<file path="config.mk">
export PLATFORM = ihp-sg13g2
export DESIGN_NAME = shift_reg_load_arbiter
export DESIGN_NICKNAME = d
export VERILOG_FILES = /design/src/rtl/shift_reg_load_arbiter.sv
export SDC_FILE = /design/constraint.sdc
export NUM_CORES = 1
export LEC_CHECK = 0
export ABC_AREA = 1
export BUFFER_PORTS_ARGS = -buffer_cell sg13g2_buf_2
export CORE_AREA = 20 20 83 86
export CTS_CLUSTER_SIZE = 6
export DETAILED_ROUTE_END_ITERATION = 16
export DIE_AREA = 0 0 103 106
export GPL_TIMING_DRIVEN = 0
export PLACE_DENSITY_LB_ADDON = 0.3
export SLEW_MARGIN = 10
export SYNTH_ARGS = -nofsm -noshare
export SYNTH_HDL_FRONTEND = slang
export SYNTH_SLANG_ARGS = --single-unit
</file>
<file path="constraint.sdc">
create_clock -name clk -period 1.24 [get_ports clk]
set_input_delay 0.248 -clock clk [delete_from_list [all_inputs] [get_ports clk]]
set_output_delay 0.248 -clock clk [all_outputs]
set_load 0.02 [all_outputs]
</file>
<file path="src/rtl/shift_reg_load_arbiter.sv">
`default_nettype none
// shift_reg_load_arbiter: round-robin arbiter that serialises a requester word into
// an external serial-in shift register (MSB first), then verifies the readback. Rev 1.0
module shift_reg_load_arbiter #(
  parameter int WIDTH = 4
) (
  input  logic             clk,
  input  logic             rst,
  input  logic             req0,
  input  logic [WIDTH-1:0] data0,
  output logic             ack0,
  input  logic             req1,
  input  logic [WIDTH-1:0] data1,
  output logic             ack1,
  output logic             err,
  output logic             busy,
  output logic             sr_entrada,
  output logic             sr_enable,
  input  logic [WIDTH-1:0] sr_saida
);

  localparam int CW = (WIDTH > 1) ? $clog2(WIDTH) : 1;

  localparam logic [1:0] S_IDLE  = 2'd0;
  localparam logic [1:0] S_SHIFT = 2'd1;
  localparam logic [1:0] S_CHECK = 2'd2;
  localparam logic [1:0] S_DONE  = 2'd3;

  logic [1:0]       state_q, state_d;
  logic [CW-1:0]    cnt_q, cnt_d;
  logic [WIDTH-1:0] word_q, word_d;
  logic             grant_q, grant_d;
  logic             last_q, last_d;
  logic             mism_q, mism_d;
  logic             gnt_w;

  // On a tie the requester not served last wins; otherwise the lone requester.
  assign gnt_w = (req0 & req1) ? ~last_q : req1;

  always_comb begin
    state_d = state_q;
    cnt_d   = cnt_q;
    word_d  = word_q;
    grant_d = grant_q;
    last_d  = last_q;
    mism_d  = mism_q;
    case (state_q)
      S_IDLE: begin
        if (req0 | req1) begin
          grant_d = gnt_w;
          last_d  = gnt_w;
          word_d  = gnt_w ? data1 : data0;
          cnt_d   = CW'(WIDTH - 1);
          state_d = S_SHIFT;
        end
      end
      S_SHIFT: begin
        if (cnt_q == '0) state_d = S_CHECK;
        else             cnt_d   = cnt_q - 1'b1;
      end
      S_CHECK: begin
        mism_d  = (sr_saida != word_q);
        state_d = S_DONE;
      end
      S_DONE:  state_d = S_IDLE;
      default: state_d = S_IDLE;
    endcase
  end

  always_ff @(posedge clk or posedge rst) begin
    if (rst) begin
      state_q <= S_IDLE;
      cnt_q   <= '0;
      word_q  <= '0;
      grant_q <= 1'b0;
      last_q  <= 1'b1;
      mism_q  <= 1'b0;
    end else begin
      state_q <= state_d;
      cnt_q   <= cnt_d;
      word_q  <= word_d;
      grant_q <= grant_d;
      last_q  <= last_d;
      mism_q  <= mism_d;
    end
  end

  // Outputs depend only on registered state, never on req*/data*.
  assign busy       = (state_q != S_IDLE);
  assign sr_enable  = (state_q == S_SHIFT);
  assign sr_entrada = sr_enable & word_q[cnt_q];
  assign ack0       = (state_q == S_DONE) & ~grant_q;
  assign ack1       = (state_q == S_DONE) &  grant_q;
  assign err        = (state_q == S_DONE) &  mism_q;

endmodule
`default_nettype wire

</file>
==> results of run 1 <==
## cells by family (layout without fill, tap and decap cells)
family / count (synthesis) / after routing / synth area share
buf+inv: 16 / 42 / 0.0768
simple gates: 46 / 46 / 0.330
xor+xnor: 1 / 1 / 0.0128
compound gates: 12 / 12 / 0.106
flops: 11 / 11 / 0.475
## tightest hold or removal path: stages
cell and delay, ps:
sg13g2_buf_2 60, sg13g2_nand2_1 30, sg13g2_nand3_1 50
## state kept, by name (all words and copies together), names as in the netlist
register,cells
state_q,2
mism_q,1
word_q,4
cnt_q,2
grant_q,1
last_q,1
## how the worst max path moves through the flow
stage	startpoint	endpoint	slack, ps	cells past startpoint
after detailed placement	req0	word_q[3]	330	7
after floorplan	cnt_q[0]	sr_entrada	430	4
after global routing	cnt_q[0]	sr_entrada	60	5
after global placement	req0	word_q[3]	360	7
after CTS	cnt_q[0]	sr_entrada	140	5
final	cnt_q[0]	sr_entrada	150	5
## power groups by stage
stage / combinational, uW / clock, uW / sequential [uW]
2_1_floorplan: 361 / 0 / 779
3_3_place_gp: 499 / 0 / 802
3_5_place_dp: 507 / 0 / 803
4_1_cts: 509 / 126 / 795
5_1_grt: 563 / 135 / 813
6_report: 497 / 120 / 794
## synth_stat cells
master            n
sg13g2_nand2_1   17
sg13g2_inv_1     16
sg13g2_dfrbpq_1  11
sg13g2_nor2_1    10
sg13g2_nand3_1    9
sg13g2_o21ai_1    6
sg13g2_nor3_1     4
sg13g2_a21oi_1    3
sg13g2_nor2b_1    3
sg13g2_nor2_2     2
sg13g2_a21o_1     1
sg13g2_a21oi_2    1
sg13g2_a22oi_1    1
sg13g2_nand2_2    1
sg13g2_xnor2_1    1
## layer usage
layer / routed length (um) / global-route usage
Metal2: 1190 / 0.0690
Metal5: 0 / 0
Metal4: 0 / 0
Metal3: 980 / 0.0504
## per-stage QoR
| stage | total power (uW) | hold WS (ps) | instance area, um^2 |
|---|---|---|---|
| floorplan | 1140 | 290 | 1130 |
| global placement | 1300 | 300 | 1320 |
| finish | 1410 | 264 | 1360 |
| CTS | 1430 | 256 | 1360 |
| global route | 1510 | 250 | 1360 |
| detailed placement | 1310 | 302 | 1330 |
## final cells by class
| cell class | instances | area share |
|---|---|---|
| clock buffer | 3 | 0.0199 |
| multi-input combinational | 59 | 0.372 |
| timing repair buffer | 22 | 0.145 |
| sequential | 11 | 0.395 |
| inverter | 16 | 0.0638 |
| clock inverter | 1 | 0.00399 |
==> impl_results.md, run 1 <==
* Share of post-route cells with drive strength above 1 at 0.250
* Area taken by flip-flops and latches at 539 um^2
* Detail Route Antenna Nets at 0
* Number of buffers inserted by port buffering at 21
* Standby leakage power at 0.152 uW
* Highest clock rate at 918 MHz
* Run status: complete, no violations
* Gate family responsible for the most delay along the worst path: flip-flops
* Library cell appearing most often on the critical path: sg13g2_nand2_1
* Number of global-route vias before repair at roughly 570
* Number of max-cap violations at 0
* Sw Share at 0.325
* Setup Skew at ~2.5 ps
* Sink Count at 11
* Synthesis-to-layout area growth at 20.3%
* Reg-to-reg startpoint: state_q[1]
* Design internal power at 952 uW
* Worst slew margin relative to its limit at 0.908
* Capturing point of the worst reg2reg path: word_q[3]
* HPWL after detailed placement at ~1900 um
* Crit path launch type: flop
* Post-Route Setup TNS at 0 ps
* Flip-flop and latch count after synthesis at 11
* Reg2reg path depth at 5
* Number of detailed-route iterations in the first pass at 4
* Final non-filler cell total at 112
* Proportion of power drawn by flip-flops and latches at 0.563
* Yosys warning count at 1
* Crit path largest cell delay at 270 ps
* CORE AREA at roughly 0.0038 mm^2
* Required time at the worst-slack endpoint at approximately 990 ps
* Final Net Count at 129
* RSZ-0062 raised after global routing: false
* Most common cell after layout, fill and taps aside: sg13g2_buf_2
* CTS H-tree lvls at 1
* Worst voltage drop across the vdd grid at 7.42 mV
* Vias at 556
* Total clock buffers created by CTS at 3
* Total GRT Usage at 0.0292
* Combinational cell fraction of total power at 0.352
* Worst-path fanout max at 8
* Fin. max-slew vios at 0
* Synth top area cells: sg13g2_dfrbpq_1 48%, sg13g2_nand2_1 11%, sg13g2_inv_1 7.7%
* Endpoint of the worst hold-timing path: word_q[1]
* First-pass GRT wire length at between 3000 and 4000 um
* Sequential element share of the synthesized area at 0.475
* Ant diodes at 0
* Die boundary height at 106 um
* HP Start: data0[1]
* Final WS setup at between 150 and 200 ps
* DRC at 0
* Setup repair bufs after CTS at 0
* Flop-to-flop setup slack at about 370 ps
* Distinct cell type count of the synthesized netlist at 15
* Final critical-path required period at 1090 ps
* Critical Path, Cell by Cell: nand2_1 -> o21ai_1 -> nand2_1 -> a21oi_1 -> buf_2
* GPL Wtd Cong at 0.525
* Total nets after synthesis at 102
* Total number of tap cells at 0
* CP endpoint kind: output pin
* Total global routing overflow at 0
* Number of hold buffers added after cts at 0
* Type of the worst setup path: flop to output pin
* Worst path slowest cell: sg13g2_dfrbpq_1
* Total net switching power at around 460 uW
* Clock tree from TritonCTS: built
* Skew-Pair Late Insertion Delay at 160 ps
* I/O Pins at 22
* Summed instance area of the synthesized netlist at 0.00113 mm^2
* Worst Path Arrival at between 800 and 900 ps
* PD cells at 1030 mW/mm^2
* Effective utilization at floorplan at 0.300
* Die Area at 0.0109 mm^2
* Violation count after the first detailed-route iteration at 39
* Crit path buffers/inverters at 1
* Post-Syn Instances at 86
* Largest area contributor in the synthesized netlist: sg13g2_dfrbpq_1
* Resized cells post-CTS at 0
* Synth Area per Inst at 13.2 um^2
* Root buffer selected by CTS: sg13g2_buf_2
* DR vias/cell at 4.96
* Worst hold-check path type: input port to flop
* Number of antenna violations at the first check in global routing at 0
* Final setup fails at 0
* Max-fanout violation count at 0
* Placement Setup Slack at approximately 330 ps
* Clock power frac at 0.085
* Number of failing hold endpoints at the final stage at 0
* Largest buffer count on any clock path at 2
* Site Rows at 16
* Routed wire length per instance at between 15 and 20 um
* Maximum number of pins on one net before global-route repair at 9
* Final wirelength at 2170 um
* Footprint of the multi-input gates at 508 um^2
* Slew at the pin with the worst max-slew slack at around 230 ps
* Number of placed cells counting well taps at 108
* Die outline width at 103 um
* Cell depth of the worst hold path at 3
* Final core utilization at 0.362
* Most frequent cells in the layout: 24 x sg13g2_buf_2, 17 x sg13g2_inv_1, 17 x sg13g2_nand2_1
* Area share of the largest cell type after synthesis at 0.475
* Number of filler instances in the final layout at 270
* Clock transition at path regs at roughly 60 ps
* Final period utilization at 0.878
(Power assumes the default switching activity.)
==> inputs of run 2 (changes only) <==
ABC_AREA = default   (was 1)
BUFFER_PORTS_ARGS = -buffer_cell sg13g2_buf_1   (was -buffer_cell sg13g2_buf_2)
==> impl_results.md, run 2 <==
* Post-Route Hold Slack at 273 ps (+9.30 ps)
* Main combinational cell family by area after synthesis: simple AND/OR/NAND/NOR gates
* Startpoint of the worst setup timing path: state_q[0]
* Post-Route Setup TNS at 0 ps (unchanged)
* Routed wire length per instance at 25.1 um (+29%)
* Amount of wire on Metal3 after detailed routing at 1210 um (+23%)
* Final setup fails at 0 (unchanged)
* Leading post-synthesis cells by instance count: 11 x sg13g2_dfrbpq_1, 9 x sg13g2_o21ai_1, 8 x sg13g2_nand4_1, 6 x sg13g2_nand3_1
* Register containing the most flip-flops in the final layout: word_q
* Reg2reg path depth at 5 (unchanged)
* Max-fanout violation count at 0 (unchanged)
* Vias at 575 (+3.4%)
* Total clock buffers created by CTS at 3 (unchanged)
* Main synth FF type: sg13g2_dfrbpq_1
* Slew at the pin with the worst max-slew slack at 225 ps (-4.56 ps)
* Largest buffer count on any clock path at 2 (unchanged)
* Sink Count at 11 (unchanged)
* Xor/xnor share of the synthesized area at 0.0520 (+0.0392)
* Resized cells post-CTS at 0 (unchanged)
* Metal4 routed WL at 47 um (+47 um)
* Reg-to-reg startpoint: state_q[0]
* GPL Wtd Cong at 0.556 (+5.9%)
* Global routing Metal4 resource utilization at 0 (unchanged)
* Distinct cell type count of the synthesized netlist at 21 (+6)
* DRC at 0 (unchanged)
* Flip-flop and latch count after synthesis at 11 (unchanged)
* Max FFs per register at 4 (unchanged)
* Number of buffers inserted by port buffering at 21 (unchanged)
* Total number of tap cells at 0 (unchanged)
* Compound-Gate Fraction of Synth Area at 0.114 (+0.00825)
* Final Instance Area at 0.00132 mm^2 (-3.6%)
* Total GRT Usage at 0.0309 (+0.00173)
* Regs by FF count: word_q x4, cnt_q x2, state_q x2
* Number of global-route vias before repair at 572 (+0.70%)
* Type of the worst setup path: flop to output pin
* Worst voltage drop across the vdd grid at 6.61 mV (-11%)
* Highest clock rate at 895 MHz (-2.5%)
* Run status: complete, no violations
* Global-route Metal2 utilization at 0.0731 (+0.00414)
* RSZ-0062 raised after global routing: false
* Busiest metal layer after global routing: Metal2
* Worst setup path endpoint: sr_entrada
* Simple-gate share of the synthesized area at 0.280 (-0.0499)
* PD cells at 1140 mW/mm^2 (+10%)
* Die Area at 0.0109 mm^2 (unchanged)
* Violation count after the first detailed-route iteration at 44 (+13%)
* Setup repair bufs after CTS at 0 (unchanged)
* Number of placed cells counting well taps at 89 (-18%)
* Root buffer selected by CTS: sg13g2_buf_2
* Multiplexer share of the synthesized area at 0.0341 (+0.0341)
* Ant diodes at 0 (unchanged)
* CTS H-tree lvls at 1 (unchanged)
* Clock tree from TritonCTS: built
* Largest area contributor in the synthesized netlist: sg13g2_dfrbpq_1
* Summed instance area of the synthesized netlist at 0.00112 mm^2 (-1.6%)
* Effective utilization at floorplan at 0.296 (-0.00481)
* Worst hold-check path type: input port to flop
* Most common cell in the netlist: sg13g2_dfrbpq_1
* Number of filler instances in the final layout at 263 (-2.6%)
* Worst slew margin relative to its limit at 0.910 (+0.00182)
* Routed length on Metal2 at 1080 um (-9.5%)
* Yosys warning count at 1 (unchanged)
* Post-Syn Instances at 66 (-23%)
* Global routing usage on Metal3 at 0.0533 (+0.00296)
* Flop-to-flop setup slack at 260 ps (-110 ps)
* Required time at the worst-slack endpoint at 990 ps (about the same)
* Area share of the largest cell type after synthesis at 0.483 (+0.00771)
* Final non-filler cell total at 93 (-17%)
* Capturing point of the worst reg2reg path: word_q[0]
* Crit path launch type: flop
* Die boundary height at 106 um (unchanged)
* I/O Pins at 22 (unchanged)
* Clock transition at path regs at 70 ps (about the same)
* Worst Path Arrival at 870 ps (+30 ps)
* Setup Skew at 2.05 ps (-0.479 ps)
* Maximum number of pins on one net before global-route repair at 9 (unchanged)
* First-pass GRT wire length at 3660 um (+7.6%)
* Number of detailed-route iterations in the first pass at 4 (unchanged)
* Most frequent cells in the layout: 23 x sg13g2_buf_1, 11 x sg13g2_dfrbpq_1, 9 x sg13g2_o21ai_1
* Share of post-route cells with drive strength above 1 at 0.0753 (-0.175)
* Die outline width at 103 um (unchanged)
* Final wirelength at 2330 um (+7.4%)
* Synthesis-to-layout area growth at 17.9%
* HP Start: data0[3]
* Dpl cell area at 0.00128 mm^2 (-3.7%)
* CP endpoint kind: output pin
* CORE AREA at 0.00377 mm^2 (unchanged)
* Overall power at 1500 uW (+6.3%)
* Number of max-cap violations at 0 (unchanged)
* Final period utilization at 0.901 (+0.0224)
* Number of hold buffers added after cts at 0 (unchanged)
* Total nets after synthesis at 82 (-20%)
* Fin. max-slew vios at 0 (unchanged)
* Synth Area per Inst at 16.9 um^2 (+28%)
* Total global routing overflow at 0 (unchanged)
* DR vias/cell at 6.18 (+25%)
* Number of antenna violations at the first check in global routing at 0 (unchanged)
* Skew-Pair Late Insertion Delay at 160 ps (about the same)
* Final critical-path required period at 1120 ps (+27.8 ps)
* Number of failing hold endpoints at the final stage at 0 (unchanged)
* HPWL after detailed placement at 1900 um (+2.6%)
* Detail Route Antenna Nets at 0 (unchanged)
* Worst-path fanout max at 7 (-1)
* Site Rows at 16 (unchanged)
* Standby leakage power at 0.155 uW (+2.3%)
* Final Net Count at 110 (-15%)
* Synth top area cells: sg13g2_dfrbpq_1 48%, sg13g2_nand4_1 7.8%, sg13g2_o21ai_1 7.3%
* Sequential element share of the synthesized area at 0.483 (+0.00771)
* Most common cell after layout, fill and taps aside: sg13g2_buf_1
run 2: cell types whose count changed after synthesis, moves of 4 or more:
| cell | delta |
|---|---|
| sg13g2_inv_1 | -14 |
| sg13g2_nand2_1 | -13 |
| sg13g2_nand4_1 | +8 |
| sg13g2_nor2_1 | -6 |
| sg13g2_nor3_1 | -4 |
| sg13g2_xor2_1 | +4 |
run 2: how the worst min path moves through the flow:
stage               slack, ps        end  depth (start not counted)
global route              280  word_q[0]                          3
CTS                       270  word_q[3]                          3
global placement          300     mism_q                          2
floorplan                 280     mism_q                          2
finish                    270  word_q[3]                          3
detailed placement        290     mism_q                          2
run 2: area by class of cell:
type                    instances  area, um^2  share of cell area
inverters                       3        18.1              0.0138
repair buffers                 23         167               0.127
clock buffers                   3        27.2              0.0207
plain buffers                   1        23.6              0.0179
multi-input cells              51         535               0.407
clock inverters                 1        5.44             0.00414
flip-flops and latches         11         539               0.410
run 2: per-stage QoR:
| stage | worst slack (ps) | utilization |
|---|---|---|
| after floorplan | 384 | - |
| after global placement | 310 | 0.336 |
| after detailed placement | 287 | 0.340 |
| after CTS | 98.6 | 0.349 |
| after global routing | 33.4 | 0.349 |
| final | 123 | 0.349 |
run 2: worst max-delay path, stage by stage, from the launching register on:
cell             delay, ps
sg13g2_dfrbpq_1        270
sg13g2_nand2b_1        100
sg13g2_inv_1           110
sg13g2_and2_1          110
sg13g2_buf_1           120
run 2: layer usage:
| layer | part of all wire | up-vias |
|---|---|---|
| Metal3 | 0.52 | 12 |
| Metal4 | 0.020 | 0 |
| Metal1 | - | 304 |
| Metal5 | 0 | - |
| Metal2 | 0.46 | 259 |
run 2: cell families after synthesis:
kind of cell | Yosys count
XOR/XNOR | 4
multiplexers | 1
flip-flops | 11
AND/OR/NAND/NOR | 33
AO/OA/AOI/OAI | 13
buffers and inverters | 4
run 2: report_power, final:
group	switching, uW	internal (uW)
logic	289	258
clock network	72.4	50.8
registers	116	713
total	478	1020
==> inputs of run 3 (changes only) <==
ABC_AREA = 1   (was default)
TNS_END_PERCENT = 1   (was default)
clock period = 1.2 ns   (was 1.24 ns; I/O delays follow)
==> impl_results.md, run 3 (synthesis results as in run 1) <==
* Total clock buffers created by CTS at 3 (unchanged)
* Number of antenna violations at the first check in global routing at 0 (unchanged)
* DRC at 0 (unchanged)
* Total GRT Usage at 0.0305 (-0.000385)
* Gate family responsible for the most delay along the worst path: buffers and inverters
* Final setup fails at 0 (unchanged)
* Number of global-route vias before repair at 598 (+4.5%)
* Detail Route Antenna Nets at 0 (unchanged)
* Most common cell after layout, fill and taps aside: sg13g2_buf_1
* Share of post-route cells with drive strength above 1 at 0.0714 (-0.00384)
* Number of filler instances in the final layout at 279 (+6.1%)
* Die outline width at 103 um (unchanged)
* Crit path largest cell delay at 220 ps (-50 ps)
* Number of max-cap violations at 0 (unchanged)
* Regs by FF count: word_q x4, cnt_q x2, state_q x2
* Worst path slowest cell: sg13g2_dfrbpq_1
* Ant diodes at 0 (unchanged)
* Die Area at 0.0109 mm^2 (unchanged)
* Slew at the pin with the worst max-slew slack at 229 ps (+3.81 ps)
* Vias at 556 (-3.3%)
* Routed wire length per instance at 19.6 um (-22%)
* Library cell appearing most often on the critical path: sg13g2_inv_1
* Worst slew margin relative to its limit at 0.909 (-0.00152)
* PD cells at 1080 mW/mm^2 (-5.0%)
* Largest buffer count on any clock path at 2 (unchanged)
* Required time at the worst-slack endpoint at 960 ps (-30 ps)
* Clock tree from TritonCTS: built
* Number of buffers inserted by port buffering at 21 (unchanged)
* Sink Count at 11 (unchanged)
* Final wirelength at 2200 um (-5.8%)
* Skew-Pair Late Insertion Delay at 160 ps (about the same)
* Standby leakage power at 0.151 uW (-2.9%)
* Worst-path fanout max at 4 (-3)
* Type of the worst setup path: flop to output pin
* Clock transition at path regs at 60 ps (about the same)
* Synthesis-to-layout area growth at 17.1%
* Violation count after the first detailed-route iteration at 38 (-14%)
* Number of failing hold endpoints at the final stage at 0 (unchanged)
* CORE AREA at 0.00377 mm^2 (unchanged)
* Final critical-path required period at ~1100 ps
* CTS H-tree lvls at 1 (unchanged)
* First-pass GRT wire length at 3640 um (-0.38%)
* Post-Route Setup TNS at 0 ps (unchanged)
* Die boundary height at 106 um (unchanged)
* Total number of tap cells at 0 (unchanged)
* Max-fanout violation count at 0 (unchanged)
* Worst voltage drop across the vdd grid at 15.7 mV (+140%)
* Setup Skew at 2.91 ps (+0.861 ps)
* Most frequent cells in the layout: 22 x sg13g2_buf_1, 17 x sg13g2_inv_1, 17 x sg13g2_nand2_1
* Maximum number of pins on one net before global-route repair at 9 (unchanged)
* Crit path buffers/inverters at 3 (+1)
* Max FFs per register at 4 (unchanged)
* DR vias/cell at 4.96 (-20%)
* Total global routing overflow at 0 (unchanged)
* Final Net Count at 129 (+17%)
* Worst hold-check path type: input port to flop
* Final WS setup at 121 ps (-2.09 ps)
* Final non-filler cell total at 112 (+20%)
* Root buffer selected by CTS: sg13g2_buf_2
* Final period utilization at 0.899
* Worst Path Arrival at 840 ps (-30 ps)
* GPL Wtd Cong at 0.529 (-4.8%)
* Effective utilization at floorplan at 0.300 (+0.00481)
* RSZ-0062 raised after global routing: false
* Site Rows at 16 (unchanged)
* HPWL after detailed placement at 1880 um (-1.4%)
* Register containing the most flip-flops in the final layout: word_q
* Critical Path, Cell by Cell: inv_1 -> nand2_1 -> inv_1 -> buf_1
* Number of placed cells counting well taps at 108 (+21%)
* Number of detailed-route iterations in the first pass at 4 (unchanged)
* CP endpoint kind: output pin
* Crit path launch type: flop
* Highest clock rate at 927 MHz
* Placement Setup Slack at 273 ps (-13.8 ps)
* Run status: complete, no violations
* Overall power at 1440 uW (-4.1%)
* Fin. max-slew vios at 0 (unchanged)
* I/O Pins at 22 (unchanged)
[run 3: changes by cell type in the layout (fill, tap and decap cells not counted), sizes merged, moves of 2 or more]
| cell | delta |
|---|---|
| a21oi | +2 |
| nand3 | +3 |
| xor2 | -4 |
| nor2b | +2 |
| nor3 | +4 |
| nand2b | -3 |
| nor2 | +6 |
| inv | +13 |
| nand4 | -8 |
| buf | -2 |
| o21ai | -3 |
| and3 | -2 |
| nand2 | +14 |
[run 3: path summary, 6_finish.rpt]
| kind | startpoint | to | slack [ps] | cells after the start |
|---|---|---|---|---|
| worst max-delay path | state_q[1] | sr_enable | 120 | 4 |
| worst min-delay path | data0[1] | word_q[1] | 250 | 3 |
| worst max register to register | state_q[1] | word_q[0] | 300 | 5 |
| worst min register to register | last_q | last_q | 320 | 1 |
| max in group asynchronous | rst | cnt_q[0] | 560 | 3 |
| min in group asynchronous | rst | state_q[0] | 350 | 2 |
[run 3: metrics by stage]
stage | cell area (um^2) | hold slack [ps] | util
6_report | 1330 | 248 | 0.352
5_1_grt | 1330 | 249 | 0.352
4_1_cts | 1330 | 244 | 0.351
3_5_place_dp | 1290 | 302 | 0.343
3_3_place_gp | 1290 | 301 | 0.341
2_1_floorplan | 1130 | 290 | -
[run 3: area by class of cell]
class                   count  area (um^2)  area share
clock buffers               3         27.2      0.0205
clock inverters             1         5.44     0.00410
inverters                  16         87.1      0.0656
multi-input cells          59          508       0.383
flip-flops and latches     11          541       0.407
repair buffers             22          160       0.120
[run 3: what timing repair did]
item	in CTS	in global routing
endpoints found under the setup margin	0	1
hold buffers	0	0
resized for setup	0	1
setup buffers	0	0
[run 3: power by group]
part / internal [uW] / total, uW / switching, uW
registers: 729 / 823 / 94.0
clock network: 52.4 / 124 / 71.8
logic: 183 / 490 / 307
total: 965 / 1440 / 473
[run 3: per-layer routing]
| layer | global-route usage | share of wire | vias to the layer above | routed length, um |
|---|---|---|---|---|
| Metal3 | 0.0520 | 0.45 | 2 | 989 |
| Metal1 | - | - | 332 | - |
| Metal4 | 0 | 0.00045 | 0 | 1 |
| Metal2 | 0.0731 | 0.55 | 222 | 1210 |
| Metal5 | 0 | 0 | - | 0 |
[run 3: worst reg2reg max path: stages, from the launching register on]
cell and delay [ps]:
sg13g2_dfrbpq_1 220, sg13g2_nor2_2 160, sg13g2_nand2_2 160, sg13g2_nor2_2 140
sg13g2_nand2_1 70, sg13g2_nand3_1 40
